$ cat config.mk
export PLATFORM = ihp-sg13g2
export DESIGN_NAME = core_pagefault_pipe
export DESIGN_NICKNAME = d
export VERILOG_FILES = /design/src/rtl/core_pagefault_pipe.sv
export SDC_FILE = /design/constraint.sdc
export NUM_CORES = 1
export LEC_CHECK = 0
export BUFFER_PORTS_ARGS = -buffer_cell sg13g2_buf_2
export CAP_MARGIN = 40
export CORE_MARGIN = 35
export CORE_UTILIZATION = 40
export CTS_CLUSTER_SIZE = 6
export DETAILED_ROUTE_END_ITERATION = 8
export PLACE_DENSITY = 0.71
export SYNTH_ARGS = -nofsm -noshare
export SYNTH_HDL_FRONTEND = slang
export SYNTH_SLANG_ARGS = --single-unit
$ cat constraint.sdc
create_clock -name clk -period 2.22 [get_ports clk]
set_clock_uncertainty 0.15 [all_clocks]
set_input_delay 0.222 -clock clk [delete_from_list [all_inputs] [get_ports clk]]
set_output_delay 0.222 -clock clk [all_outputs]
set_load 0.02 [all_outputs]
$ cat src/rtl/core_pagefault_pipe.sv
// -----------------------------------------------------------------------------
// core_pagefault_pipe
//   Decides whether a translated memory access raises a page fault. The PTE
//   flags, the leaf level and the CSR state that matter for the decision are
//   sampled on the accept cycle. The verdict comes out of a single
//   valid/ready output register one cycle later.
//   The module also counts delivered faults in a saturating counter and keeps
//   the cause of the most recent delivered fault.
//
// Ports
//   clk, rst_n                  clock, asynchronous active-low reset
//   in_valid/in_ready           request handshake
//   in_cmd                      0 NONE, 1 LOAD, 2 STORE, 3 EXECUTE
//   in_accesstag                PTE flags {D,A,G,U,X,W,R,V}
//   in_level                    leaf level (0 = 4 KiB page)
//   in_ppn_low                  low PPN segments of the leaf PTE
//   csr_* / os_csr_*            translation mode, mstatus bits, privilege
//   out_valid/out_ready         result handshake
//   out_pagefault, out_cause    verdict (cause 12 exec, 13 load, 15 store)
//   fault_count                 saturating count of delivered faults
//   fault_last_cause            cause of the most recent delivered fault
//   fault_clear                 synchronous clear of the two fields above
// -----------------------------------------------------------------------------
module core_pagefault_pipe #(
  parameter int LEVELS    = 2,
  parameter int PPN_SEG_W = 10,
  parameter int CNT_W     = 8,
  localparam int LVL_W    = $clog2(LEVELS)
) (
  input  logic                              clk,
  input  logic                              rst_n,
  input  logic                              in_valid,
  output logic                              in_ready,
  input  logic [3:0]                        in_cmd,
  input  logic [7:0]                        in_accesstag,
  input  logic [LVL_W-1:0]                  in_level,
  input  logic [(LEVELS-1)*PPN_SEG_W-1:0]   in_ppn_low,
  input  logic                              csr_satp_mode_r,
  input  logic                              os_csr_mstatus_mprv,
  input  logic                              os_csr_mstatus_mxr,
  input  logic                              os_csr_mstatus_sum,
  input  logic [1:0]                        os_csr_mstatus_mpp,
  input  logic [1:0]                        os_csr_mcurrent_privilege,
  output logic                              out_valid,
  input  logic                              out_ready,
  output logic                              out_pagefault,
  output logic [3:0]                        out_cause,
  output logic [CNT_W-1:0]                  fault_count,
  output logic [3:0]                        fault_last_cause,
  input  logic                              fault_clear
);

  localparam logic [3:0] CMD_NONE    = 4'd0;
  localparam logic [3:0] CMD_LOAD    = 4'd1;
  localparam logic [3:0] CMD_STORE   = 4'd2;
  localparam logic [3:0] CMD_EXECUTE = 4'd3;

  localparam logic [1:0] PRIV_USER       = 2'd0;
  localparam logic [1:0] PRIV_SUPERVISOR = 2'd1;
  localparam logic [1:0] PRIV_MACHINE    = 2'd3;

  localparam logic [CNT_W-1:0] CNT_MAX = {CNT_W{1'b1}};

  // Counter increment that sticks at the all-ones value.
  function automatic logic [CNT_W-1:0] sat_inc(input logic [CNT_W-1:0] v);
    return (v == CNT_MAX) ? v : v + 1'b1;
  endfunction

  logic             out_valid_q, out_valid_d;
  logic             out_pf_q, out_pf_d;
  logic [3:0]       out_cause_q, out_cause_d;
  logic [CNT_W-1:0] fault_count_q, fault_count_d;
  logic [3:0]       fault_last_q, fault_last_d;

  logic       accept, deliver;
  logic [1:0] eff_priv;
  logic       bypass, perm_fault, priv_fault, misalign, req_fault;
  logic [3:0] req_cause;
  logic       pte_v, pte_r, pte_w, pte_x, pte_u, pte_a, pte_d;

  // The global bit does not influence the fault decision.
  logic unused_global;
  assign unused_global = in_accesstag[5];

  assign {pte_d, pte_a} = in_accesstag[7:6];
  assign {pte_u, pte_x, pte_w, pte_r, pte_v} = in_accesstag[4:0];

  assign in_ready = !out_valid_q || out_ready;
  assign accept   = in_valid && in_ready;
  assign deliver  = out_valid_q && out_ready && out_pf_q;

  always_comb begin
    // MPRV applies the previous privilege to data accesses only.
    eff_priv = (os_csr_mstatus_mprv && in_cmd != CMD_EXECUTE)
             ? os_csr_mstatus_mpp : os_csr_mcurrent_privilege;
    bypass = !csr_satp_mode_r || eff_priv == PRIV_MACHINE || in_cmd == CMD_NONE;

    perm_fault = !pte_v || (!pte_r && pte_w) || !pte_a
              || (in_cmd == CMD_STORE && (!pte_d || !pte_w))
              || (in_cmd == CMD_EXECUTE && !pte_x)
              || (in_cmd == CMD_LOAD && !pte_r && !(os_csr_mstatus_mxr && pte_x));

    priv_fault = (eff_priv == PRIV_USER && !pte_u)
              || (eff_priv == PRIV_SUPERVISOR && pte_u
                  && (!os_csr_mstatus_sum || in_cmd == CMD_EXECUTE));

    // A superpage leaf must have every PPN segment below its level zero.
    misalign = (int'(in_level) >= LEVELS);
    for (int k = 0; k < LEVELS - 1; k++) begin
      if (k < int'(in_level) && in_ppn_low[k*PPN_SEG_W +: PPN_SEG_W] != '0)
        misalign = 1'b1;
    end

    req_fault = !bypass && (perm_fault || priv_fault || misalign);
    req_cause = 4'd0;
    if (req_fault) begin
      if (in_cmd == CMD_EXECUTE)    req_cause = 4'd12;
      else if (in_cmd == CMD_STORE) req_cause = 4'd15;
      else                          req_cause = 4'd13;
    end
  end

  always_comb begin
    out_valid_d   = out_valid_q;
    out_pf_d      = out_pf_q;
    out_cause_d   = out_cause_q;
    fault_count_d = fault_count_q;
    fault_last_d  = fault_last_q;

    if (accept) begin
      out_valid_d = 1'b1;
      out_pf_d    = req_fault;
      out_cause_d = req_cause;
    end else if (out_ready) begin
      out_valid_d = 1'b0;
    end

    // A clear coinciding with a delivery keeps that delivery as the first count.
    if (fault_clear) begin
      fault_count_d = deliver ? {{(CNT_W-1){1'b0}}, 1'b1} : '0;
      fault_last_d  = deliver ? out_cause_q : 4'd0;
    end else if (deliver) begin
      fault_count_d = sat_inc(fault_count_q);
      fault_last_d  = out_cause_q;
    end
  end

  // Output register stage
  always_ff @(posedge clk or negedge rst_n) begin
    if (!rst_n) begin
      out_valid_q   <= 1'b0;
      out_pf_q      <= 1'b0;
      out_cause_q   <= 4'd0;
      fault_count_q <= '0;
      fault_last_q  <= 4'd0;
    end else begin
      out_valid_q   <= out_valid_d;
      out_pf_q      <= out_pf_d;
      out_cause_q   <= out_cause_d;
      fault_count_q <= fault_count_d;
      fault_last_q  <= fault_last_d;
    end
  end

  assign out_valid        = out_valid_q;
  assign out_pagefault    = out_pf_q;
  assign out_cause        = out_cause_q;
  assign fault_count      = fault_count_q;
  assign fault_last_cause = fault_last_q;

endmodule

== Yosys cells after proc, flatten, opt, wreduce, memory -nomap -nowiden ==
Cells that the tools add are included.
Operators by class
  shifts and indexed selects: 0
  bitwise operators: 0
  add/subtract/negate cells: 1
  mux-type cells: 14
  equality and inequality tests: 8
  div/mod/pow operators: 0
  $mul: 0
  reduce and logical (&&, ||, !) cells: 46
  $lt $le $gt $ge: 1
Operators by type and width (count)
  2-to-1 mux 8 bit: 3
  2-to-1 mux 4 bit: 4
  logical AND 1 bit: 15
  logical OR 1 bit: 13
  zero test 1 bit: 12
  nonzero test 10 bit: 1
  adder 8 x 1 -> 8 bit, second input constant: 1
  == test 4 x 2 -> 1 bit, second input constant: 2
  == test 8 bit, second input constant: 1
  2-to-1 mux 2 bit: 3
  == test 4 x 1 -> 1 bit, second input constant: 1
  zero test 4 bit: 1
  2-to-1 mux 1 bit: 4
  != test 4 x 2 -> 1 bit, second input constant: 1
  nonzero test 2 bit: 2
  == test 2 x 1 -> 1 bit, second input constant: 1
  == test 2 bit, second input constant: 1
  zero test 2 bit: 1
  != test 2 bit, second input constant: 1
  AND reduction 2 bit: 1
  < comparator 1 bit, first input constant: 1
Word-level totals
  latch bits: 0
  memories kept: 0
  input port bits: 36
  word-level logic and storage cells: 75
  bits in writable memories: 0
  flip-flop bits (word level): 18
  bits in read-only memories: 0

== Logic depth before layout (Yosys ltp) ==
  word-level depth: 11
  depth in mapped cells: 6

== Worst setup path after synthesis ==
Ideal clock, no wire load.
  path kind: reg2reg
  start point: reg out_valid_q, in the netlist out_valid
  end point: reg fault_count_q[6], in the netlist fault_count[6]
  data arrival time: 838 ps
  required time: 1954 ps
  path buffers: 1
  period minus slack after synthesis: 1104 ps
  path slack: 1116 ps
  stages on the path, launching flop included: 7
  path through: dfrbpq_1 > nand3_1 > buf_4 > nor2_2 > nand3_1 > mux2_1 > and2_1
On the way
  word-level cells in the longest chain between the ends: 4
RTL lines
  start, declared: RTL line 69  | logic out_valid_q, out_valid_d;
  start signal, assigned: RTL line 157  | out_valid_q <= out_valid_d;
  logical AND 1 bit (2 in series): RTL line 90  | assign deliver = out_valid_q && out_ready && out_pf_q;
  nonzero test 2 bit (no source line)
  AND reduction 2 bit (no source line)
  end signal, assigned: RTL line 160  | fault_count_q <= fault_count_d;
  end, declared: RTL line 72  | logic [CNT_W-1:0] fault_count_q, fault_count_d;
No other way between the ends.
A chain may end at the register's enable or synchronous reset.

==> results.ini <==
[grt]
grt_max_degree=9
grt_overflow=0
grt_usage_pct=3.71
grt_pass1_vias=960
grt_pass1_wl_mm=7.06
antenna_found_initial=0

[die]
taps=0
die_w_um=135
dieArea_sq_mm=0.0182
start_util_pct=42.9
pin_count=55
fp.coreArea_sq_mm=0.00392
num_rows=16
die_h_um=135

[placement]
placed_cells=159
io_buffers=53
dp_hpwl_mm=4.30
gp_congestion=0.573

[finish]
layout_commonest_cell=buf_2
area.growth.synth_to_final_pct=30.3
final_cell_mix=buf_2, dfrbpq_1, nand2_1
fin_cells=165
multi_input_area_sq_um=876
seq_area_sq_um=735
diodes=0
fin_nets=202
layout-drive-gt1-share_pct=39.4
nFillCells=236

[yosys]
synth_cell_types=31
yosysSeqAreaShare_pct=43.7
synth_nets=144
syn_area_sq_mm=0.00168
synth_top_cell_by_area=dfrbpq_1
syn_avg_cell_area_sq_um=15.6
netlist.area_leader.share_pct=43.7
ys_warn_count=1
synthCells=108
ys_ff_latch=15
yosys-top-cells-area=dfrbpq_1, nand2_1, o21ai_1

[clock_tree]
ctsHoldBuffers=0
cts-resized-gates=0
cts_setup_buffers=0
numCtsBuffers=5
cts.sinks=15
clk_latency_ps=170
tritoncts=built
path_clk_slew_ps=50
h-tree-depth=2
root_buffer=buf_2
clock_path_buffers=2

[timing]
max_freq_ghz=0.781
slew_headroom_pct=87.7
drv_fanout=0
finalHoldViolations=0
layout_min_cycle_time_ps=1280
finalCritPeriodShare_pct=57.7
tightest_slew_ps=309
rsz0062_at_grt=false
setup_viol=0
finalMaxSlewViolations=0
fin_tns_setup_ps=0
hold_slack_ps=69.1

[route]
ant_nets=0
top_layer_used=Metal4
wl_metal3_mm=2.64
metal2_length_mm=2.25
wl_per_cell_um=29.9
num_vias=953
drcViolationCount=0
wl_mm=4.93
first_iter_violations=56
dr_wl_metal4_um=42
viasPerCell=5.78
drt_first_pass_iters=4

[critical_path]
ff2ff_path_depth=5
crit_type=flip-flop to flip-flop
r2r-end=fault_count[6]$_DFFE_PN0P_
crit_path_start_kind=flip-flop
cp-end-kind=flip-flop
r2r_start=out_cause[2]$_DFFE_PN0P_
worst-path-max-fanout=6
arrival_ps=1190
crit_start=out_cause[2]$_DFFE_PN0P_
cp_data_required_time_ps=2130
reg2reg_slack_ps=940

[worst_hold_path]
whs_path_depth=2
min_from=in_valid
hold_end=out_valid$_DFFE_PN0P_
min_path_type=input port to flip-flop

[power_and_ir_drop]
p_total_mw=0.592
power.density_mw_per_mm2=270
p_leak_nw=117
peakVddDrop_mv=1.37

[run_status]
outcome=finished clean

[run]
maxCapViolCount=0

-- layout make-up --
| class | count | share of cell area, % |
|---|---|---|
| Multi-Input combinational cell | 83 | 40.0 |
| Sequential cell | 15 | 33.5 |
| Timing Repair Buffer | 56 | 22.9 |
| Clock buffer | 5 | 2.07 |
| Inverter | 5 | 1.24 |
| Clock inverter | 1 | 0.248 |
-- cell families (layout without fill, tap and decap cells) --
| logic type | after synthesis | after routing | share of synthesized area, % |
|---|---|---|---|
| XOR/XNOR | 6 | 6 | 5.18 |
| buffers and inverters | 10 | 67 | 4.21 |
| AND/OR/NAND/NOR | 53 | 53 | 30.0 |
| flip-flops | 15 | 15 | 43.7 |
| multiplexers | 4 | 4 | 4.42 |
| AO/OA/AOI/OAI | 20 | 20 | 12.5 |
-- state kept, by name (all words and copies together) (netlist names) --
signal and count:
fault_count 8, out_valid 1, out_cause 3, fault_last_cause 3
-- per-layer routing --
metal,vias up,global-route usage [%]
Metal5,-,0
Metal4,0,0
Metal3,10,7.09
Metal2,442,7.81
Metal1,501,-
-- power breakdown --
| part | internal, mW | total (mW) | switching [mW] |
|---|---|---|---|
| sequential | 0.382 | 0.391 | 0.00867 |
| combinational | 0.0444 | 0.0978 | 0.0533 |
| clock | 0.0458 | 0.104 | 0.0580 |
-- cells in the mapped netlist --
library cell  instances
nand4_1               5
buf_4                 1
buf_1                 4
nand2b_2              1
nand2_1              11
and4_1                1
nand3b_1              1
or2_1                 1
a21oi_2               1
and3_1                1
a21o_1                2
nand3_1               6
nor2_2                1
nor2_1                8
inv_1                 5
o21ai_1               8
xnor2_1               1
nand2b_1              4
xor2_1                5
a21oi_1               4
nor4_2                2
nor3_1                2
a22oi_1               3
or2_2                 1
nor4_1                1
mux2_1                3
nor2b_1               3
and2_1                4
a221oi_1              2
dfrbpq_1             15
mux2_2                1
-- metrics by stage --
step,util (%),cell area [sq um],setup slack [ps]
2_1_floorplan,-,1680,1120
3_3_place_gp,54.6,2140,923
3_5_place_dp,54.6,2140,919
4_1_cts,55.9,2190,928
5_1_grt,55.9,2190,836
6_report,55.9,2190,940
-- how the worst max path moves through the flow --
stage	to	slack, ps
floorplan	fault_count[6]$_DFFE_PN0P_	1120
global placement	fault_count[6]$_DFFE_PN0P_	920
detailed placement	fault_count[6]$_DFFE_PN0P_	920
CTS	fault_count[6]$_DFFE_PN0P_	930
global route	fault_count[6]$_DFFE_PN0P_	840
finish	fault_count[6]$_DFFE_PN0P_	940
-- critical path: stages (launching register included) --
cell      delay (ps)
dfrbpq_1         240
nand3_1          300
nor2_2           140
nand3_1          110
mux2_1           150
and2_1            80
Power figures use the tool's default switching activity.
